**src/rtl/clause_bank_scan.sv**
```systemverilog
// clause_bank_scan: clause storage bank plus a sequential unit-propagation scanner.
// One clause slot is evaluated per cycle against var_value_i. Implications leave
// through a ready/valid handshake. The scan stops at the first conflict and reports
// an all-satisfied summary at the end.
//
// Optional feature macro: CLAUSE_BANK_PARTICIPATE_EN builds the participate_o
// register. When the macro is undefined, participate_o is tied to zero.
//
// Ports:
//   clk, rst                      clock (rising edge), asynchronous active-low reset
//   var_value_i                   2 bits per variable: 01 true, 10 false, 00/11 unassigned
//   wr_valid_i/wr_ready_o         clause write handshake into slot wr_idx_i
//   clause_i, clause_len_i        clause literals (01 pos, 10 neg, 00/11 absent) and stored length
//   clear_i                       invalidate all slots (IDLE only)
//   rd_en_i, rd_idx_i             registered read request
//   rd_valid_o, clause_o, clause_len_o   read response, zeros for empty/out-of-range slots
//   eval_start_i, busy_o, done_o  scan control and status
//   imply_valid_o/imply_ready_i   implication handshake; imply_var_o, imply_val_o, imply_cid_o
//   conflict_o, conflict_cid_o    first conflict found in the last scan
//   all_c_sat_o                   every valid clause was satisfied in the last scan
//   participate_o                 OR of literal-present masks over valid slots
module clause_bank_scan #(
  parameter int unsigned NUM_CLAUSES = 8,
  parameter int unsigned NUM_VARS    = 8,
  parameter int unsigned WIDTH_C_LEN = 4,
  localparam int unsigned CID_W      = $clog2(NUM_CLAUSES),
  localparam int unsigned VID_W      = $clog2(NUM_VARS),
  localparam int unsigned CL_W       = NUM_VARS * 2
) (
  input  logic                   clk,
  input  logic                   rst,
  input  logic [CL_W-1:0]        var_value_i,
  input  logic                   wr_valid_i,
  output logic                   wr_ready_o,
  input  logic [CID_W-1:0]       wr_idx_i,
  input  logic [CL_W-1:0]        clause_i,
  input  logic [WIDTH_C_LEN-1:0] clause_len_i,
  input  logic                   clear_i,
  input  logic                   rd_en_i,
  input  logic [CID_W-1:0]       rd_idx_i,
  output logic                   rd_valid_o,
  output logic [CL_W-1:0]        clause_o,
  output logic [WIDTH_C_LEN-1:0] clause_len_o,
  input  logic                   eval_start_i,
  output logic                   busy_o,
  output logic                   imply_valid_o,
  input  logic                   imply_ready_i,
  output logic [VID_W-1:0]       imply_var_o,
  output logic                   imply_val_o,
  output logic [CID_W-1:0]       imply_cid_o,
  output logic                   done_o,
  output logic                   conflict_o,
  output logic [CID_W-1:0]       conflict_cid_o,
  output logic                   all_c_sat_o,
  output logic [NUM_VARS-1:0]    participate_o
);

  typedef enum logic [1:0] {IDLE, SCAN, WAIT_IMP, DONE} state_t;

  state_t                 state_q, state_d;
  logic [CID_W-1:0]       idx_q, idx_d;
  logic                   sat_acc_q, sat_acc_d;

  logic [CL_W-1:0]        clause_mem [NUM_CLAUSES];
  logic [WIDTH_C_LEN-1:0] len_mem    [NUM_CLAUSES];
  logic [NUM_CLAUSES-1:0] vld_q;

  logic                   wr_en, clear_en;
  logic [CL_W-1:0]        rd_clause_c;
  logic [WIDTH_C_LEN-1:0] rd_len_c;
  logic [CL_W-1:0]        cur_clause;
  logic                   cur_vld;
  logic [1:0]             lit, val;
  logic                   any_true, any_una, multi_una, unit_val;
  logic [VID_W-1:0]       unit_var;
  logic                   cur_sat, cur_conf, cur_unit, last_slot;

  logic                   busy_d, done_d, imply_valid_d, imply_val_d;
  logic [VID_W-1:0]       imply_var_d;
  logic [CID_W-1:0]       imply_cid_d, conflict_cid_d;
  logic                   conflict_d, all_c_sat_d;

  // Writes and clears are only taken while idle; clear wins over a write
  assign wr_ready_o = (state_q == IDLE) && !clear_i;
  assign wr_en      = wr_valid_i && wr_ready_o;
  assign clear_en   = clear_i && (state_q == IDLE);

  // Slot valid bits; an out-of-range index matches no slot and is dropped
  always_ff @(posedge clk or negedge rst) begin
    if (!rst) begin
      vld_q <= '0;
    end else if (clear_en) begin
      vld_q <= '0;
    end else if (wr_en) begin
      for (int i = 0; i < int'(NUM_CLAUSES); i++)
        if (wr_idx_i == CID_W'(i)) vld_q[i] <= 1'b1;
    end
  end

  // Clause payload storage; contents are qualified by vld_q so no reset is needed
  always_ff @(posedge clk) begin
    if (wr_en) begin
      for (int i = 0; i < int'(NUM_CLAUSES); i++) begin
        if (wr_idx_i == CID_W'(i)) begin
          clause_mem[i] <= clause_i;
          len_mem[i]    <= clause_len_i;
        end
      end
    end
  end

  // Read mux: empty or out-of-range slots read as zero
  always_comb begin
    rd_clause_c = '0;
    rd_len_c    = '0;
    for (int i = 0; i < int'(NUM_CLAUSES); i++) begin
      if (rd_idx_i == CID_W'(i) && vld_q[i]) begin
        rd_clause_c = clause_mem[i];
        rd_len_c    = len_mem[i];
      end
    end
  end

  always_ff @(posedge clk or negedge rst) begin
    if (!rst) begin
      rd_valid_o   <= 1'b0;
      clause_o     <= '0;
      clause_len_o <= '0;
    end else begin
      rd_valid_o <= rd_en_i;
      if (rd_en_i) begin
        clause_o     <= rd_clause_c;
        clause_len_o <= rd_len_c;
      end
    end
  end

  // Slot under scan
  always_comb begin
    cur_clause = '0;
    cur_vld    = 1'b0;
    for (int i = 0; i < int'(NUM_CLAUSES); i++) begin
      if (idx_q == CID_W'(i)) begin
        cur_clause = clause_mem[i];
        cur_vld    = vld_q[i];
      end
    end
  end

  // Literal evaluation: a literal is true when the value code equals its polarity code
  always_comb begin
    lit       = '0;
    val       = '0;
    any_true  = 1'b0;
    any_una   = 1'b0;
    multi_una = 1'b0;
    unit_var  = '0;
    unit_val  = 1'b0;
    for (int v = 0; v < int'(NUM_VARS); v++) begin
      lit = cur_clause[2*v +: 2];
      val = var_value_i[2*v +: 2];
      if (lit == 2'b01 || lit == 2'b10) begin
        if (val == lit) begin
          any_true = 1'b1;
        end else if (val == 2'b00 || val == 2'b11) begin
          multi_una = multi_una | any_una;
          any_una   = 1'b1;
          unit_var  = VID_W'(v);
          unit_val  = lit[0];
        end
      end
    end
  end

  assign cur_sat   = any_true;
  assign cur_conf  = !any_true && !any_una;
  assign cur_unit  = !any_true && any_una && !multi_una;
  assign last_slot = (idx_q == CID_W'(NUM_CLAUSES - 1));

  // Scan FSM next-state and registered-output values
  always_comb begin
    state_d        = state_q;
    idx_d          = idx_q;
    sat_acc_d      = sat_acc_q;
    imply_var_d    = imply_var_o;
    imply_val_d    = imply_val_o;
    imply_cid_d    = imply_cid_o;
    conflict_d     = conflict_o;
    conflict_cid_d = conflict_cid_o;
    all_c_sat_d    = all_c_sat_o;
    case (state_q)
      IDLE: begin
        if (eval_start_i) begin
          state_d     = SCAN;
          idx_d       = '0;
          sat_acc_d   = 1'b1;
          conflict_d  = 1'b0;
          all_c_sat_d = 1'b0;
        end
      end
      SCAN: begin
        if (cur_vld && !cur_sat) sat_acc_d = 1'b0;
        if (cur_vld && cur_conf) begin
          conflict_d     = 1'b1;
          conflict_cid_d = idx_q;
          state_d        = DONE;
        end else if (cur_vld && cur_unit) begin
          imply_var_d = unit_var;
          imply_val_d = unit_val;
          imply_cid_d = idx_q;
          state_d     = WAIT_IMP;
        end else if (last_slot) begin
          state_d = DONE;
        end else begin
          idx_d = idx_q + CID_W'(1);
        end
      end
      WAIT_IMP: begin
        if (imply_ready_i) begin
          if (last_slot) begin
            state_d = DONE;
          end else begin
            state_d = SCAN;
            idx_d   = idx_q + CID_W'(1);
          end
        end
      end
      DONE: state_d = IDLE;
      default: state_d = IDLE;
    endcase
    // Summary is latched on entry to DONE so it is visible alongside done_o
    if (state_d == DONE && state_q != DONE) all_c_sat_d = sat_acc_d && !conflict_d;
    busy_d        = (state_d != IDLE);
    done_d        = (state_d == DONE);
    imply_valid_d = (state_d == WAIT_IMP);
  end

  always_ff @(posedge clk or negedge rst) begin
    if (!rst) begin
      state_q        <= IDLE;
      idx_q          <= '0;
      sat_acc_q      <= 1'b0;
      busy_o         <= 1'b0;
      done_o         <= 1'b0;
      imply_valid_o  <= 1'b0;
      imply_var_o    <= '0;
      imply_val_o    <= 1'b0;
      imply_cid_o    <= '0;
      conflict_o     <= 1'b0;
      conflict_cid_o <= '0;
      all_c_sat_o    <= 1'b0;
    end else begin
      state_q        <= state_d;
      idx_q          <= idx_d;
      sat_acc_q      <= sat_acc_d;
      busy_o         <= busy_d;
      done_o         <= done_d;
      imply_valid_o  <= imply_valid_d;
      imply_var_o    <= imply_var_d;
      imply_val_o    <= imply_val_d;
      imply_cid_o    <= imply_cid_d;
      conflict_o     <= conflict_d;
      conflict_cid_o <= conflict_cid_d;
      all_c_sat_o    <= all_c_sat_d;
    end
  end

`ifdef CLAUSE_BANK_PARTICIPATE_EN
  logic [NUM_VARS-1:0] part_c;

  // A literal is present when its two code bits differ
  always_comb begin
    part_c = '0;
    for (int i = 0; i < int'(NUM_CLAUSES); i++)
      for (int v = 0; v < int'(NUM_VARS); v++)
        part_c[v] = part_c[v] | (vld_q[i] & (^clause_mem[i][2*v +: 2]));
  end

  always_ff @(posedge clk or negedge rst) begin
    if (!rst) participate_o <= '0;
    else      participate_o <= part_c;
  end
`else
  assign participate_o = '0;
`endif

endmodule
```
**config.mk**
```make
export PLATFORM = asap7
export DESIGN_NAME = clause_bank_scan
export DESIGN_NICKNAME = d
export VERILOG_FILES = /design/src/rtl/clause_bank_scan.sv
export SDC_FILE = /design/constraint.sdc
export NUM_CORES = 1
export LEC_CHECK = 0
export BUFFER_PORTS_ARGS = -buffer_cell BUFx2_ASAP7_75t_R
export CORE_ASPECT_RATIO = 2
export CORE_MARGIN = 1
export CORE_UTILIZATION = 55
export CORNER = TC
export DETAILED_ROUTE_END_ITERATION = 8
export PLACE_DENSITY = 0.79
export SKIP_LAST_GASP = 1
export SYNTH_ARGS = -nofsm -noshare
export SYNTH_HDL_FRONTEND = slang
export SYNTH_SLANG_ARGS = --single-unit
```
**constraint.sdc**
```tcl
# times in ps, capacitances in fF
create_clock -name clk -period 482 [get_ports clk]
set_clock_uncertainty 15 [all_clocks]
set_input_delay 24.1 -clock clk [delete_from_list [all_inputs] [get_ports clk]]
set_output_delay 24.1 -clock clk [all_outputs]
set_load 5 [all_outputs]
```
**asap7_excerpts/config.mk**
```make
# From asap7/config.mk (excerpt)
# A value set with ?= is a default, which the design's own settings replace.
export DONT_USE_CELLS          = *x1p*_ASAP7* *xp*_ASAP7*
export DONT_USE_CELLS          += SDF* ICG*
export IO_PLACER_H             ?= M4
export IO_PLACER_V             ?= M5
export MIN_ROUTING_LAYER       ?= M2
export MIN_CLK_ROUTING_LAYER   ?= M4
export MAX_ROUTING_LAYER       ?= M7
```
**asap7_excerpts/tech.lef**
```lef
# From asap7/lef/asap7_tech_1x_201209.lef (excerpt)
LAYER M2
  TYPE ROUTING ;
  DIRECTION HORIZONTAL ;
  WIDTH 0.018 ;
  PITCH 0.045 0.036 ;
END M2
LAYER M3
  TYPE ROUTING ;
  DIRECTION VERTICAL ;
  PITCH 0.036 ;
  WIDTH 0.018 ;
END M3
LAYER M4
  TYPE ROUTING ;
  DIRECTION HORIZONTAL ;
  PITCH 0.048 ;
  WIDTH 0.024 ;
END M4
LAYER M5
  TYPE ROUTING ;
  DIRECTION VERTICAL ;
  PITCH 0.048 ;
  WIDTH 0.024 ;
END M5
LAYER M6
  TYPE ROUTING ;
  DIRECTION HORIZONTAL ;
  PITCH 0.064 ;
  WIDTH 0.032 ;
END M6
LAYER M7
  TYPE ROUTING ;
  DIRECTION VERTICAL ;
  PITCH 0.064 ;
  WIDTH 0.032 ;
  TYPE ROUTING ;
  DIRECTION VERTICAL ;
END M7
# From asap7/lef/asap7sc7p5t_28_R_1x_220121a.lef (excerpt)
SITE asap7sc7p5t
  CLASS CORE ;
  SIZE 0.054 BY 0.270 ;
END asap7sc7p5t
```
**asap7_excerpts/setRC.tcl**
```tcl
# From asap7/setRC.tcl (excerpt)
# kohm/um and fF/um, for estimates until the routed wires are extracted.
set_layer_rc -layer M2 -resistance 4.62311E-02 -capacitance 1.84542E-01
set_layer_rc -layer M3 -resistance 3.63251E-02 -capacitance 1.53955E-01
set_layer_rc -layer M4 -resistance 2.03083E-02 -capacitance 1.89434E-01
set_layer_rc -layer M5 -resistance 1.93005E-02 -capacitance 1.71593E-01
set_layer_rc -layer M6 -resistance 1.18619E-02 -capacitance 1.76146E-01
set_layer_rc -layer M7 -resistance 1.25311E-02 -capacitance 1.47030E-01
set_wire_rc -signal -resistance 3.23151E-02 -capacitance 1.73323E-01
set_wire_rc -clock -resistance 5.13971E-02 -capacitance 1.44549E-01
```
**asap7_excerpts/cells.lib**
```liberty
/* Parts of the Liberty data used for synthesis and timing (excerpt, values as in the source).
   Cells: for some kinds of gate, the type with the most instances after synthesis (run 1). It also
   covers part of the worst setup path after synthesis (run 1). Delay tables are given for some arcs
   of that path, cut to the rows and columns near its slews and loads. Where several tables fit an
   arc's edges, the slowest sets its delay; tables that set no delay on this path are left out.
   Units and nominal conditions, the same in each file, are given once. Everything else is left out.
   */
/* asap7/lib/NLDM/asap7sc7p5t_AO_RVT_TT_nldm_211120.lib.gz */
library (asap7sc7p5t_AO_RVT_TT_nldm_211120) {
  delay_model : table_lookup;
  capacitive_load_unit (1,ff);
  leakage_power_unit : "1pW";
  time_unit : "1ps";
  voltage_unit : "1V";
  nom_temperature : 25;
  nom_voltage : 0.7;
  operating_conditions (PVT_0P7V_25C) {
    process : 1;
    temperature : 25;
    voltage : 0.7;
  }
  lu_table_template (delay_template_7x7_x1) {
    variable_1 : input_net_transition;
    variable_2 : total_output_net_capacitance;
  }
  cell (AO21x1_ASAP7_75t_R) {
    area : 0.08748;
    leakage_power () {
      value : 121.333;
    }
    pin (Y) {
      direction : output;
      function : "(A1 * A2) + (B)";
    }
    pin (A1) {
      direction : input;
      capacitance : 0.556025;
    }
    pin (A2) {
      direction : input;
      capacitance : 0.57002;
    }
    pin (B) {
      direction : input;
      capacitance : 0.570737;
    }
  }
  cell (AO22x2_ASAP7_75t_R) {
    area : 0.1458;
    pin (Y) {
      direction : output;
      function : "(A1 * A2) + (B1 * B2)";
      timing () {
        related_pin : "B1";
        timing_sense : positive_unate;
        timing_type : combinational;
        when : "(!A1 * A2 * B2)";
        cell_fall (delay_template_7x7_x1) {
          index_1 ("5, 10, 20");
          index_2 ("1.44, 2.88");
          values ( \
            "26.075, 29.6046", \
            "27.6212, 31.1223", \
            "30.5679, 34.0833" \
          );
        }
      }
    }
    pin (A1) {
      direction : input;
      capacitance : 0.510194;
    }
    pin (A2) {
      direction : input;
      capacitance : 0.558678;
    }
    pin (B1) {
      direction : input;
      capacitance : 0.546109;
    }
    pin (B2) {
      direction : input;
      capacitance : 0.584891;
    }
  }
}
/* asap7/lib/NLDM/asap7sc7p5t_INVBUF_RVT_TT_nldm_220122.lib.gz */
library (asap7sc7p5t_INVBUF_RVT_TT_nldm_211120) {
  lu_table_template (delay_template_7x7_x1) {
    variable_1 : input_net_transition;
    variable_2 : total_output_net_capacitance;
  }
  cell (INVx1_ASAP7_75t_R) {
    area : 0.04374;
    pin (Y) {
      direction : output;
      function : "!A";
      timing () {
        related_pin : "A";
        timing_sense : negative_unate;
        timing_type : combinational;
        cell_rise (delay_template_7x7_x1) {
          index_1 ("20, 40, 80");
          index_2 ("1.44, 2.88, 5.76");
          values ( \
            "15.2686, 21.1646, 32.4575", \
            "20.6986, 28.2361, 39.9619", \
            "28.1233, 38.7407, 54.3196" \
          );
        }
      }
    }
    pin (A) {
      direction : input;
      capacitance : 0.619928;
    }
  }
}
/* asap7/lib/NLDM/asap7sc7p5t_SEQ_RVT_TT_nldm_220123.lib */
library (asap7sc7p5t_SEQ_RVT_TT_nldm_220123) {
  lu_table_template (delay_template_7x7) {
    variable_1 : input_net_transition;
    variable_2 : total_output_net_capacitance;
  }
  cell (DFFASRHQNx1_ASAP7_75t_R) {
    area : 0.37908;
    pin (QN) {
      direction : output;
      function : "IQN";
      timing () {
        related_pin : "CLK";
        timing_sense : non_unate;
        timing_type : rising_edge;
        cell_fall (delay_template_7x7) {
          index_1 ("5, 10");
          index_2 ("1.44, 2.88, 5.76");
          values ( \
            "58.133, 67.2161, 80.6453", \
            "59.8579, 68.9454, 82.3745" \
          );
        }
      }
    }
    pin (CLK) {
      direction : input;
      capacitance : 0.462899;
    }
    pin (D) {
      direction : input;
      capacitance : 0.561679;
    }
    pin (RESETN) {
      direction : input;
      capacitance : 0.73979;
    }
    pin (SETN) {
      direction : input;
      capacitance : 1.07945;
    }
    ff (IQN,IQNN) {
      clear : "!SETN";
      clocked_on : "CLK";
      next_state : "!D";
      preset : "!RESETN";
    }
  }
  cell (DFFHQNx1_ASAP7_75t_R) {
    area : 0.2916;
    leakage_power () {
      value : 229.737;
    }
    pin (QN) {
      direction : output;
      function : "IQN";
    }
    pin (CLK) {
      direction : input;
      capacitance : 0.474736;
    }
    pin (D) {
      direction : input;
      capacitance : 0.558822;
    }
    ff (IQN,IQNN) {
      clocked_on : "CLK";
      next_state : "!D";
    }
  }
}
/* asap7/lib/NLDM/asap7sc7p5t_SIMPLE_RVT_TT_nldm_211120.lib.gz */
library (asap7sc7p5t_SIMPLE_RVT_TT_nldm_211120) {
  lu_table_template (delay_template_7x7_x1) {
    variable_1 : input_net_transition;
    variable_2 : total_output_net_capacitance;
  }
  cell (NAND2x1_ASAP7_75t_R) {
    area : 0.08748;
    pin (Y) {
      direction : output;
      function : "(!A) + (!B)";
      timing () {
        related_pin : "B";
        timing_sense : negative_unate;
        timing_type : combinational;
        cell_fall (delay_template_7x7_x1) {
          index_1 ("20, 40");
          index_2 ("0.72, 1.44");
          values ( \
            "10.2158, 13.1088", \
            "12.9037, 16.8992" \
          );
        }
      }
    }
    pin (A) {
      direction : input;
      capacitance : 0.990183;
    }
    pin (B) {
      direction : input;
      capacitance : 0.990331;
    }
  }
  cell (NOR2x1_ASAP7_75t_R) {
    area : 0.08748;
    leakage_power () {
      value : 82.0628;
    }
    pin (Y) {
      direction : output;
      function : "(!A * !B)";
    }
    pin (A) {
      direction : input;
      capacitance : 1.00136;
    }
    pin (B) {
      direction : input;
      capacitance : 1.01718;
    }
  }
  cell (OR5x1_ASAP7_75t_R) {
    area : 0.11664;
    pin (Y) {
      direction : output;
      function : "(A) + (B) + (C) + (D) + (E)";
      timing () {
        related_pin : "A";
        timing_sense : positive_unate;
        timing_type : combinational;
        cell_fall (delay_template_7x7_x1) {
          index_1 ("10, 20");
          index_2 ("0.72, 1.44, 2.88");
          values ( \
            "37.5952, 42.1319, 49.4016", \
            "39.6662, 44.2094, 51.4692" \
          );
        }
      }
    }
    pin (A) {
      direction : input;
      capacitance : 0.516661;
    }
    pin (B) {
      direction : input;
      capacitance : 0.469667;
    }
    pin (C) {
      direction : input;
      capacitance : 0.468006;
    }
    pin (D) {
      direction : input;
      capacitance : 0.468636;
    }
    pin (E) {
      direction : input;
      capacitance : 0.505944;
    }
  }
}
```
=== The excerpt's cells in the synthesized netlist (run 1) ===
{| class="wikitable"
|+ Instances and area
! cell type !! number !! total area (um^2)
|-
| DFFHQNx1 || 160 || 46.656
|-
| AO21x1 || 156 || 13.647
|-
| NOR2x1 || 107 || 9.360
|-
| NAND2x1 || 99 || 8.661
|-
| INVx1 || 96 || 4.199
|-
| DFFASRHQNx1 || 50 || 18.954
|-
| OR5x1 || 2 || 0.233
|-
| AO22x2 || 1 || 0.146
|-
| other types (36) || 535 || 58.582
|-
| all cells || 1206 || 160.438
|}

=== Cell delays on the worst setup path before layout (run 1) ===
Ideal clock, no wire load.

* Kind: register to register
* Launch clock arrival: 0.0 ps

{| class="wikitable"
|+ Arc by arc
! cell type !! pins !! edges !! input slew (ps) !! output load (fF) !! arc delay (ps)
|-
| DFFASRHQNx1 || CLK -> QN || rise -> fall || 0.0 || 2.29 || 61.8
|-
| INVx1 || A -> Y || fall -> rise || 33.9 || 5.55 || 36.8
|-
| BUFx4f || A -> Y || rise -> rise || 53.6 || 7.68 || 34.4
|-
| NAND2x1 || B -> Y || rise -> fall || 21.9 || 0.40 || 9.1
|-
| OA211x2 || C -> Y || fall -> fall || 10.1 || 0.59 || 36.3
|-
| OR4x1 || A -> Y || fall -> fall || 12.7 || 3.09 || 44.7
|-
| AO33x2 || B3 -> Y || fall -> fall || 30.1 || 0.52 || 45.9
|-
| OR5x1 || A -> Y || fall -> fall || 12.3 || 0.57 || 37.1
|-
| OR4x1 || D -> Y || fall -> fall || 15.0 || 1.12 || 40.9
|-
| OR4x1 || D -> Y || fall -> fall || 16.9 || 3.48 || 52.0
|-
| OR3x1 || B -> Y || fall -> fall || 32.6 || 1.20 || 36.2
|-
| BUFx6f || A -> Y || fall -> fall || 15.6 || 7.00 || 22.7
|-
| AO32x1 || A1 -> Y || fall -> fall || 12.7 || 0.54 || 27.7
|-
| AO22x2 || B1 -> Y || fall -> fall || 10.8 || 0.56 || 25.7
|}

* Arrival: 511.3 ps
* Data required time: 458.6 ps
* Setup slack: -52.8 ps

==> results.md, run 1 <==
• finished, violations left — result of the run
• hold timing, setup timing — failing checks
• -985 ps — final sum of negative setup slack
• 210 — flip-flop and latch count after synthesis
• 3 — maximum root-to-sink buffer count
• 82 ps — worst skew pair latency
• 0 — number of slew-limit violations in the final report
• -60.0 ps — worst path setup slack after routing
• DFFASRHQNx1_ASAP7_75t_R — CP max stage cell
• 35.7% — switching fraction of total power
• 26.2 um — Die Y-Extent
• 474 um — DR WL M4
• 0 — remaining routing DRC violations
• 289 um2 — placeable core region
• 14.1 um — DIE WIDTH
• 112% — fin crit share
• 0.00199 W — Int Pwr
• 0 — final antenna diode count
• 4.37 mm — total length of routed wires
• -1.75 ps — hold_ws
• 2.61 um — detail-routed net length per standard cell
• 210 — number of clock sinks
• 368 um2 — die area
• 51.6% — combinational group share of total power
• OR4x1_ASAP7_75t_R — cell with the most instances on the worst path
• 542 ps — shortest period the worst path allows
• flop — nature of the critical path endpoint
• 65.6 um2 — register area
• 89 — number of rows in the core area
• 1 — CTS H-Tree Depth
• flop to flop — Worst Path Class, Setup
• 66.7% — final standard cell utilization of the core
• 35.5% — part of the power in registers
• 0 — count of nets left with antenna violations after detail routing
• 55.4% — starting utilization of the core area
• 44 — number of distinct library cell variants in the gate-level netlist after synthesis
• 51 — largest net degree at the start of global routing
• 11,900 — number of global-route vias before repair
• 25.1% — Max-slew headroom
• 67 ps — maximum cell stage delay along the critical path
• 85 — count of port buffers added during placement
• -56.5 ps — Setup WS pre-CTS
• 240 ps — Slew @ Worst Pin
• 6.43 mm — wire length of the first global-routing pass
• BUFx2 -> BUFx3 -> AND2x2 -> AO32x1 -> OR4x1 -> AO33x2 -> OR5x1 -> OR4x1 -> OR4x1 -> OR3x1 -> BUFx6f -> AO32x1 -> AO22x2 — Critical Path, Cell by Cell
• 0.00111 W — reported net switching power
• 603 ps — crit path DAT
• 12 — TritonCTS Buffers
• 168 nW — static power due to leakage
• 4 — first drt pass iteration count
• 12,800 — number of vias in the routed layout
• 1850 MHz — maximum achievable frequency
• 3.07 mm — half-perimeter wire length after placement
• 18 ps — clock edge transition at the registers on the reported setup and hold paths
• primary input to asynchronous set/reset pin — class of the tightest hold or removal check
• 0 — Max-cap violations
• 21 — final count of negative-setup-slack endpoints
• 360 — Iteration-0 DRC Markers
• 20.2% — relative area change from synthesis to final layout
• 0.634 — Routability Congestion
• 41.5% — share of final-layout standard cells stronger than drive strength 1
• 1 — count of yosys warnings during synthesis
• 7.65 — number of vias per cell after detailed routing
• 1,206 — synthesized instance count
• 2.45 mm — M3 Wirelength
• 40.9% — sequential area share after synthesis
• 0 — gr ovfl total
• 160 um2 — post-synthesis cell area
• 94 — count of pins on the block boundary
• 16,100 nW/um2 — power per standard cell area
• 1 — Final Hold Violating Endpoints
• flop — Critical Path Source Type
• 1,541 — net count of the finished layout
• yes — setup repair after global routing missed its margin
• 0.00527 V — maximum vdd ir drop
• 1.27 mm — wire length on M2
• 0.133 um2 — mean instance size in the synthesized netlist
• BUFx8_ASAP7_75t_R — Clock Root Buffer
• 178 x BUFx2_ASAP7_75t_R, 160 x DFFHQNx1_ASAP7_75t_R, 156 x AO21x1_ASAP7_75t_R — most used cells in the layout excluding fill and tap cells
• 7 — maximum net fanout on the critical path
• built — CTS tree
• 84.0 um2 — footprint of the multi-input gates
• 13.0% — clock share of power
• BUFx2_ASAP7_75t_R — most common library cell in the layout ignoring fill and taps
• 1,494 — fill cell count
• 543 ps — Worst EP required
• 14.1% — Total GRT Usage
-- state kept, by name, indices dropped and copies added, names as in the netlist, 2 cells and up --
signal / cells
imply_var_o: 3
vld_q: 8
conflict_cid_o: 3
state_q: 2
clause_mem: 128
idx_q: 3
clause_o: 16
imply_cid_o: 3
len_mem: 32
clause_len_o: 4
-- worst paths after layout --
kind	from	to	slack, ps	cells past startpoint
max	idx_q[0]$_DFFE_PN0P_	idx_q[1]$_DFFE_PN0P_	-60	13
min	rst	rd_valid_o$_DFF_PN0_	-2	3
max reg2reg	idx_q[0]$_DFFE_PN0P_	idx_q[1]$_DFFE_PN0P_	-60	13
min reg2reg	imply_var_o[2]$_DFFE_PN0P_	imply_var_o[2]$_DFFE_PN0P_	44	1
max in group asynchronous	rst	imply_var_o[1]$_DFFE_PN0P_	394	3
min in group clk	wr_idx_i[1]	vld_q[2]$_DFFE_PN0P_	5	5
-- power by group through the flow --
| stage | logic (W) | registers (W) | clock network [W] |
|---|---|---|---|
| 3_3_place_gp | 0.00147 | 0.00111 | 0 |
| 4_1_cts | 0.00155 | 0.00110 | 0.000400 |
| 6_report | 0.00160 | 0.00110 | 0.000401 |
| 2_1_floorplan | 0.00111 | 0.00107 | 0 |
| 3_5_place_dp | 0.00148 | 0.00111 | 0 |
| 5_1_grt | 0.00164 | 0.00111 | 0.000413 |
-- critical path, delay by kind of cell, from the launching register on --
family                 cells  cell delay, ps
AND/OR/NAND/NOR            6             233
AO/OA/AOI/OAI              4             134
buffers and inverters      3              87
flip-flops                 1              67
-- cells in the mapped netlist --
| master | number | share of area (%) |
|---|---|---|
| DFFHQNx1_ASAP7_75t_R | 160 | 29 |
| AO21x1_ASAP7_75t_R | 156 | 8.5 |
| NOR2x1_ASAP7_75t_R | 107 | 5.8 |
| NAND2x1_ASAP7_75t_R | 99 | 5.4 |
| INVx1_ASAP7_75t_R | 96 | 2.6 |
| OA21x2_ASAP7_75t_R | 84 | 5.3 |
| BUFx2_ASAP7_75t_R | 77 | 3.5 |
| AND2x2_ASAP7_75t_R | 75 | 4.1 |
| DFFASRHQNx1_ASAP7_75t_R | 50 | 12 |
| OA211x2_ASAP7_75t_R | 48 | 3.5 |
| OA222x2_ASAP7_75t_R | 42 | 4.6 |
| OR4x1_ASAP7_75t_R | 26 | 1.7 |
| OR3x1_ASAP7_75t_R | 24 | 1.3 |
| AND3x1_ASAP7_75t_R | 22 | 1.2 |
| AOI21x1_ASAP7_75t_R | 18 | 1.3 |
| OAI21x1_ASAP7_75t_R | 15 | 1.1 |
| XNOR2x2_ASAP7_75t_R | 11 | 1.1 |
| OR2x2_ASAP7_75t_R | 10 | 0.55 |
| OAI22x1_ASAP7_75t_R | 8 | 0.73 |
| AO221x1_ASAP7_75t_R | 7 | 0.64 |
| AOI211x1_ASAP7_75t_R | 7 | 0.76 |
| OA22x2_ASAP7_75t_R | 7 | 0.64 |
| AND4x1_ASAP7_75t_R | 6 | 0.38 |
| AO32x1_ASAP7_75t_R | 6 | 0.44 |
| BUFx3_ASAP7_75t_R | 6 | 0.33 |
| NAND3x1_ASAP7_75t_R | 4 | 0.40 |
| NOR3x1_ASAP7_75t_R | 4 | 0.40 |
| XOR2x2_ASAP7_75t_R | 4 | 0.40 |
| AO33x2_ASAP7_75t_R | 3 | 0.27 |
| AOI22x1_ASAP7_75t_R | 3 | 0.27 |
| BUFx6f_ASAP7_75t_R | 3 | 0.27 |
| AO211x2_ASAP7_75t_R | 2 | 0.29 |
| AO22x1_ASAP7_75t_R | 2 | 0.16 |
| AO31x2_ASAP7_75t_R | 2 | 0.29 |
| INVx2_ASAP7_75t_R | 2 | 0.073 |
| OR5x1_ASAP7_75t_R | 2 | 0.15 |
| AND5x1_ASAP7_75t_R | 1 | 0.073 |
| AO22x2_ASAP7_75t_R | 1 | 0.091 |
| BUFx12f_ASAP7_75t_R | 1 | 0.16 |
| BUFx4f_ASAP7_75t_R | 1 | 0.073 |
| OA33x2_ASAP7_75t_R | 1 | 0.091 |
| OR2x6_ASAP7_75t_R | 1 | 0.11 |
| TIEHIx1_ASAP7_75t_R | 1 | 0.027 |
| TIELOx1_ASAP7_75t_R | 1 | 0.027 |
-- stage by stage --
step / power (W) / instances / area, um2
floorplan: 0.00219 / 1262 / 163
global placement: 0.00258 / 1548 / 179
detailed placement: 0.00260 / 1548 / 179
CTS: 0.00305 / 1670 / 192
global route: 0.00317 / 1676 / 193
finish: 0.00310 / 1676 / 193
-- kinds of logic (layout without fill, tap and decap cells) --
kind of cell	after synthesis	after routing	share of synthesized area, %
DFF	210	210	40.9
AOI/OAI and AO/OA	412	412	29.0
other	2	58	0.0545
xor gates and xnor gates	15	15	1.50
buffers and inverters	186	421	7.02
and+or+nand+nor	381	382	21.5
-- area by class of cell --
type,instances,area share (%)
clock buffer,18,2.55
clock inverter,2,0.227
inverter,98,2.27
multi-input combinational,809,43.6
sequential,210,34.0
tap,178,2.69
tie,58,1.31
timing repair buffer,303,13.4
-- repair_timing --
| action | CTS | global route |
|---|---|---|
| setup endpoints to repair | 21 | 21 |
| pin swaps | 7 | 11 |
| setup buffers | 7 | 4 |
| cloned | 5 | 2 |
| hold buffers | 90 | 0 |
| endpoints found under the hold margin | 221 | 0 |
| resized for setup | 8 | 10 |
-- per-layer routing --
layer  track usage, %  share of wire (%)
M2               26.9                 29
M3               33.7                 56
M4               2.44                 11
M5               4.27                4.0
M6                  0                  0
M7                  0                  0
Power figures use the tool's default switching activity.
==> inputs of run 2 (changes only) <==
--- a/config.mk
+++ b/config.mk
@@ -5,13 +5,14 @@
 export SDC_FILE = /design/constraint.sdc
 export NUM_CORES = 1
 export LEC_CHECK = 0
-export BUFFER_PORTS_ARGS = -buffer_cell BUFx2_ASAP7_75t_R
 export CORE_ASPECT_RATIO = 2
 export CORE_MARGIN = 1
-export CORE_UTILIZATION = 55
+export CORE_UTILIZATION = 57
 export CORNER = TC
 export DETAILED_ROUTE_END_ITERATION = 8
-export PLACE_DENSITY = 0.79
+export DONT_BUFFER_PORTS = 1
+export GPL_TIMING_DRIVEN = 0
+export PLACE_DENSITY = 0.78
 export SKIP_LAST_GASP = 1
 export SYNTH_ARGS = -nofsm -noshare
 export SYNTH_HDL_FRONTEND = slang
==> results.md, run 2 (same netlist as run 1, synthesis figures left out) <==
• finished, violations left — result of the run
• hold timing, setup timing — failing checks
• 4 — CP bufs+invs, +1
• 116% — fin crit share, +3.7 points
• -78 ps — slack of the worst reg-to-reg path, -18 ps
• 49.2% — combinational group share of total power, -2.4 points
• BUFx8_ASAP7_75t_R — Clock Root Buffer
• 3.52 mm — half-perimeter wire length after placement, +15%
• clause_mem — largest register by flop count
• 1,492 — net count of the finished layout, -3.2%
• 1 — CTS H-Tree Depth, unchanged
• 0 — final antenna diode count, unchanged
• 357 um2 — die area, -3.1%
• 229 ps — Slew @ Worst Pin, -10.3 ps
• 7.99 — number of vias per cell after detailed routing, +4.4%
• 13.9 um — DIE WIDTH, -1.5%
• imply_var_o[0]$_DFFE_PN0P_ — end of the worst register-to-register path
• flop — nature of the critical path endpoint
• 51 — largest net degree at the start of global routing, unchanged
• 37.5% — part of the power in registers, +2.0 points
• clause_mem: 128 flops, len_mem: 32 flops, clause_o: 16 flops — largest registers
• 1790 MHz — maximum achievable frequency, -3.2%
• 13.3% — clock share of power, +0.3 points
• flop to flop — Worst Path Class, Setup
• 219 x BUFx2_ASAP7_75t_R, 160 x DFFHQNx1_ASAP7_75t_R, 156 x AO21x1_ASAP7_75t_R — most used cells in the layout excluding fill and tap cells
• 2.98 um — detail-routed net length per standard cell, +14%
• -78.0 ps — worst path setup slack after routing, -18.0 ps
• 94 — count of pins on the block boundary, unchanged
• 317 — Iteration-0 DRC Markers, -12%
• 15,600 nW/um2 — power per standard cell area, -3.1%
• 67.3% — final standard cell utilization of the core, +0.60 points
• DFFASRHQNx1_ASAP7_75t_R — CP max stage cell
• wr_idx_i[0] — startpoint of the tightest hold check path
• 13,000 — number of vias in the routed layout, +1.1%
• yes — setup repair after global routing missed its margin
• primary input to flop — class of the tightest hold or removal check
• idx_q[2]$_DFFE_PN0P_ — Critical R2R Launch
• clause_mem[0][0]$_DFFE_PP_ — hold-critical path endpoint
• BUFx3 -> BUFx4f -> BUFx3 -> OR3x1 -> AND4x1 -> NOR3x1 -> OR5x1 -> OR4x1 -> OR4x2 -> OR3x1 -> BUFx6f -> OR3x1 -> OA21x2 — Critical Path, Cell by Cell
• -1.22 ps — hold_ws, +0.521 ps
• 57.8% — starting utilization of the core area, +2.3 points
• 83 ps — worst skew pair latency, about the same
• 40.0% — share of final-layout standard cells stronger than drive strength 1, -1.6 points
• 4.84 mm — total length of routed wires, +11%
• 617 ps — crit path DAT, +14 ps
• 0 — gr ovfl total, unchanged
• BUFx2_ASAP7_75t_R — most common library cell in the layout ignoring fill and taps
• 25.7 um — Die Y-Extent, -1.6%
• 16.5% — relative area change from synthesis to final layout
• 0.656 — Routability Congestion, +3.4%
• 10 — maximum net fanout on the critical path, +3
• 21 — final count of negative-setup-slack endpoints, unchanged
• 5 — number of instances on the worst hold path
• 0.00109 W — reported net switching power, -1.9%
• 28.3% — Max-slew headroom, +3.2 points
• 0 — number of slew-limit violations in the final report, unchanged
• 6.90 mm — wire length of the first global-routing pass, +7.4%
• 1,472 — fill cell count, -1.5%
• 0 — Max-cap violations, unchanged
• OR3x1_ASAP7_75t_R — cell with the most instances on the worst path
• 3 — maximum root-to-sink buffer count, unchanged
• flop — Critical Path Source Type
• 168 um2 — cell area after placement, -5.7%
• 65 ps — maximum cell stage delay along the critical path, -2 ps
• 0.00182 W — Int Pwr, -8.5%
• 37.3% — switching fraction of total power, +1.6 points
• 560 ps — shortest period the worst path allows, +18.0 ps
• 1 — Final Hold Violating Endpoints, unchanged
• 12 — TritonCTS Buffers, unchanged
• 4 — first drt pass iteration count, unchanged
• 13 — worst reg2reg path depth, unchanged
• 128 — max FFs per register, unchanged
• built — CTS tree
• 210 — number of clock sinks, unchanged
• 16.0% — Total GRT Usage, +2.0 points
• 0 — count of nets left with antenna violations after detail routing, unchanged
• 0.00466 V — maximum vdd ir drop, -12%
• simple AND/OR/NAND/NOR gates — dominant delay contributor by cell family on the critical path
• 0 — remaining routing DRC violations, unchanged
• 187 um2 — summed area of non-filler cells in the final layout, -3.1%
• 0 — count of port buffers added during placement, -100%
• 23 ps — clock edge transition at the registers on the reported setup and hold paths, +4 ps
• 539 ps — Worst EP required, -4 ps
• 87 — number of rows in the core area, -2.2%
• 278 um2 — placeable core region, -4.0%
• 11,800 — number of global-route vias before repair, -1.5%
• 160 nW — static power due to leakage, -4.7%
-- run 2: cell count changes in the layout (fill, tap and decap cells not counted), sizes merged --
cell	previous run	this run
BUF	321	274
OR2	12	11
CKINVDC	1	0
-- run 2: worst max path at each step --
stage / end / depth (start not counted) / slack [ps] / startpoint
after floorplan: idx_q[1]$_DFFE_PN0P_ / 13 / -33 / idx_q[0]$_DFFE_PN0P_
after global routing: imply_var_o[0]$_DFFE_PN0P_ / 13 / -80 / idx_q[0]$_DFFE_PN0P_
after detailed placement: imply_valid_o$_DFF_PN0_ / 12 / -104 / idx_q[2]$_DFFE_PN0P_
after global placement: imply_valid_o$_DFF_PN0_ / 12 / -102 / idx_q[2]$_DFFE_PN0P_
final: imply_var_o[0]$_DFFE_PN0P_ / 13 / -78 / idx_q[2]$_DFFE_PN0P_
after CTS: imply_var_o[0]$_DFFE_PN0P_ / 14 / -73 / idx_q[0]$_DFFE_PN0P_
-- run 2: metal layers --
metal	vias to the layer above	global-route usage [%]	wire [um]
M7	-	0	0
M2	7061	28.4	1270
M6	0	0	1
M1	4632	-	-
M4	209	3.57	553
M3	1059	36.7	2600
M5	2	8.78	415
-- run 2: worst register-to-register path, stage delays in order (launching register included) --
cell	delay, ps
DFFASRHQNx1_ASAP7_75t_R	65
BUFx3_ASAP7_75t_R	38
BUFx4f_ASAP7_75t_R	39
BUFx3_ASAP7_75t_R	38
OR3x1_ASAP7_75t_R	24
AND4x1_ASAP7_75t_R	48
NOR3x1_ASAP7_75t_R	32
OR5x1_ASAP7_75t_R	49
OR4x1_ASAP7_75t_R	41
OR4x2_ASAP7_75t_R	50
OR3x1_ASAP7_75t_R	35
BUFx6f_ASAP7_75t_R	24
OR3x1_ASAP7_75t_R	34
OA21x2_ASAP7_75t_R	19
-- run 2: power groups by stage --
stage | clock, W | combinational, W | sequential [W]
finish | 0.000388 | 0.00143 | 0.00109
global placement | 0 | 0.00125 | 0.00110
detailed placement | 0 | 0.00126 | 0.00111
CTS | 0.000384 | 0.00139 | 0.00109
global route | 0.000399 | 0.00147 | 0.00110
floorplan | 0 | 0.00111 | 0.00107
-- run 2: what timing repair did --
item | in CTS | in global routing
pin swaps | 9 | 7
setup buffers | 11 | 7
endpoints found under the setup margin | 21 | 21
resized for setup | 27 | 4
hold endpoints to repair | 251 | 1
hold buffers | 148 | 1
-- run 2: layout make-up --
type | instances | area [um2] | share of cell area [%]
Clock inverter | 1 | 0.190 | 0.101
Clock buffer | 19 | 4.67 | 2.50
Multi-Input combinational cell | 808 | 84.1 | 45.0
Inverter | 98 | 4.39 | 2.35
Tap cell | 174 | 5.07 | 2.72
Sequential cell | 210 | 65.6 | 35.1
Buffer | 88 | 7.64 | 4.09
Timing Repair Buffer | 167 | 12.7 | 6.78
Tie cell | 58 | 2.54 | 1.36
-- run 2: stage by stage --
step                setup slack [ps]  cells  setup TNS (ps)  hold WS, ps  power [W]
floorplan                      -32.7   1262            -299        -12.1    0.00219
global route                   -79.7   1623           -1342         1.89    0.00297
finish                         -78.0   1623           -1330        -1.22    0.00291
detailed placement              -104   1436           -1547        -10.2    0.00237
CTS                            -72.7   1615           -1139        0.560    0.00286
global placement                -102   1436           -1492        -10.4    0.00235
==> inputs of run 3 (changes only) <==
==> constraint.sdc (replaced) <==
# times in ps, capacitances in fF
create_clock -name clk -period 482 [get_ports clk]
set_clock_uncertainty 15 [all_clocks]
set_input_delay 96.4 -clock clk [delete_from_list [all_inputs] [get_ports clk]]
set_output_delay 96.4 -clock clk [all_outputs]
set_load 5 [all_outputs]
==> results.md, run 3 (same netlist as run 1, synthesis figures left out) <==
• yes — setup repair after global routing missed its margin
• 51 — largest net degree at the start of global routing, unchanged
• 0 — Final Hold Violating Endpoints, -1
• 168 um2 — cell area after placement, unchanged
• BUFx3 -> BUFx2 -> OR4x1 -> OA211x2 -> AO33x2 -> OR5x1 -> OR4x1 -> OR4x2 -> OR3x1 -> BUFx6f -> OR3x1 -> OA21x2 — Critical Path, Cell by Cell
• 0 — count of nets left with antenna violations after detail routing, unchanged
• 0 — remaining routing DRC violations, unchanged
• 20 ps — clock edge transition at the registers on the reported setup and hold paths, -2 ps
• -76 ps — slack of the worst reg-to-reg path, +2 ps
• 540 ps — Worst EP required, about the same
• 0.656 — Routability Congestion, unchanged
• setup timing — failing checks
• 2.35 ps — hold_ws, +3.57 ps
• idx_q[2]$_DFFE_PN0P_ — Critical R2R Launch
• BUFx8_ASAP7_75t_R — Clock Root Buffer
• 9.84% — relative area change from synthesis to final layout
• 1 — CTS H-Tree Depth, unchanged
• 210 — number of clock sinks, unchanged
• 12,300 — number of vias in the routed layout, -4.8%
• 13.9 um — DIE WIDTH, unchanged
• 21 — final count of negative-setup-slack endpoints, unchanged
• imply_var_o[0]$_DFFE_PN0P_ — end of the worst register-to-register path
• 57.8% — starting utilization of the core area, unchanged
• 357 um2 — die area, unchanged
• DFFASRHQNx1_ASAP7_75t_R — CP max stage cell
• 226 ps — Slew @ Worst Pin, -3.92 ps
• 94 — count of pins on the block boundary, unchanged
• 87 — number of rows in the core area, unchanged
• 558 ps — shortest period the worst path allows, -2.45 ps
• built — CTS tree
• 83 ps — worst skew pair latency, about the same
• 29.5% — Max-slew headroom, +1.2 points
• 1,346 — net count of the finished layout, -9.8%
• 1790 MHz — maximum achievable frequency, +0.44%
• 3.18 um — detail-routed net length per standard cell, +6.6%
• 0 — Max-cap violations, unchanged
• 116% — fin crit share, -0.51 points
• -1275 ps — final sum of negative setup slack, +54.8 ps
• 160 x DFFHQNx1_ASAP7_75t_R, 156 x AO21x1_ASAP7_75t_R, 105 x NOR2x1_ASAP7_75t_R — most used cells in the layout excluding fill and tap cells
• finished, violations left — result of the run
• 3.52 mm — half-perimeter wire length after placement, unchanged
• 1.23 mm — wire length on M2, -3.2%
• flop to flop — Worst Path Class, Setup
• 566 um — DR WL M4, +2.4%
• 2.52 mm — M3 Wirelength, -3.1%
• 6.64 mm — wire length of the first global-routing pass, -3.8%
• 16,000 nW/um2 — power per standard cell area, +2.9%
• 15.5% — Total GRT Usage, -0.50 points
• 8.36 — number of vias per cell after detailed routing, +4.7%
• 278 um2 — placeable core region, unchanged
• flop — nature of the critical path endpoint
• 615 ps — crit path DAT, -2 ps
• 176 um2 — summed area of non-filler cells in the final layout, -5.7%
• clause_mem[1][50]$_DFFE_PP_ — hold-critical path endpoint
• 3 — CP bufs+invs, -1
• 1 — number of instances on the worst hold path, -4
• flop — Critical Path Source Type
• 0 — gr ovfl total, unchanged
• clause_mem: 128 flops, len_mem: 32 flops, clause_o: 16 flops — largest registers
• 0 — count of port buffers added during placement, unchanged
• 221 — Iteration-0 DRC Markers, -30%
• 0 — number of slew-limit violations in the final report, unchanged
• 4 — first drt pass iteration count, unchanged
• 0 — final antenna diode count, unchanged
• clause_i[2] — startpoint of the tightest hold check path
• 33.1% — share of final-layout standard cells stronger than drive strength 1, -6.9 points
• clause_mem — largest register by flop count
• 65 ps — maximum cell stage delay along the critical path, about the same
• 10 — maximum net fanout on the critical path, unchanged
• 25.7 um — Die Y-Extent, unchanged
• primary input to flop — class of the tightest hold or removal check
• 128 — max FFs per register, unchanged
• 150 nW — static power due to leakage, -6.4%
• 0.00452 V — maximum vdd ir drop, -2.9%
• 4.70 mm — total length of routed wires, -3.0%
• simple AND/OR/NAND/NOR gates — dominant delay contributor by cell family on the critical path
• 12 — TritonCTS Buffers, unchanged
• -75.6 ps — worst path setup slack after routing, +2.45 ps
• 10,900 — number of global-route vias before repair, -6.9%
• 12 — worst reg2reg path depth, -1
• DFFHQNx1_ASAP7_75t_R — most common library cell in the layout ignoring fill and taps
• 3 — maximum root-to-sink buffer count, unchanged
## run 3: final cells by class
cell class	instances	area [um2]
buffer	88	7.76
tap	174	5.07
sequential	210	65.6
clock inverter	1	0.190
inverter	98	4.39
clock buffer	19	4.67
multi-input combinational	808	84.0
timing repair buffer	21	2.03
tie	58	2.54
fill	1503	102
## run 3: worst max-delay path by stage
stage	startpoint	endpoint	slack, ps	cells past startpoint
after floorplan	idx_q[0]$_DFFE_PN0P_	idx_q[1]$_DFFE_PN0P_	-33	13
after global placement	idx_q[2]$_DFFE_PN0P_	imply_valid_o$_DFF_PN0_	-102	12
after detailed placement	idx_q[2]$_DFFE_PN0P_	imply_valid_o$_DFF_PN0_	-104	12
after CTS	idx_q[0]$_DFFE_PN0P_	imply_var_o[0]$_DFFE_PN0P_	-73	14
after global routing	idx_q[1]$_DFFE_PN0P_	imply_var_o[0]$_DFFE_PN0P_	-79	14
final	idx_q[2]$_DFFE_PN0P_	imply_var_o[0]$_DFFE_PN0P_	-76	12
## run 3: through the flow
step	cells	util, %	setup WS [ps]	total power [W]
floorplan	1262	-	-32.7	0.00219
global placement	1436	60.6	-102	0.00235
detailed placement	1436	60.6	-104	0.00237
CTS	1469	63.1	-72.7	0.00278
global route	1477	63.4	-79.0	0.00288
finish	1477	63.4	-75.6	0.00282
## run 3: worst reg2reg max path, stage by stage (launching register included)
cell and delay [ps]:
DFFASRHQNx1_ASAP7_75t_R 65, BUFx3_ASAP7_75t_R 38, BUFx2_ASAP7_75t_R 47, OR4x1_ASAP7_75t_R 49, OA211x2_ASAP7_75t_R 46, AO33x2_ASAP7_75t_R 48, OR5x1_ASAP7_75t_R 39, OR4x1_ASAP7_75t_R 41
OR4x2_ASAP7_75t_R 49, OR3x1_ASAP7_75t_R 34, BUFx6f_ASAP7_75t_R 24, OR3x1_ASAP7_75t_R 34, OA21x2_ASAP7_75t_R 20
## run 3: power by group
group	switching [W]	internal [W]
Combinational	0.000675	0.000669
Sequential	0.000194	0.000895
Clock	0.000185	0.000204
Total	0.00105	0.00177
## run 3: routing by layer
layer  track usage (%)  part of all wire, %  vias to the layer above
M1                   -                    -                     4340
M2                27.3                   26                     6759
M3                35.6                   54                     1066
M4                4.07                   12                      179
M5                8.14                  8.1                        2
M6                   0                    0                        0
M7                   0                    0                        -
## run 3: timing repair
action	CTS	global route
setup buffers	11	7
gates cloned	0	0
gates resized for setup	27	3
endpoints found under the setup margin	21	21
hold buffers	2	1
pin swaps	9	7
endpoints found under the hold margin	51	1
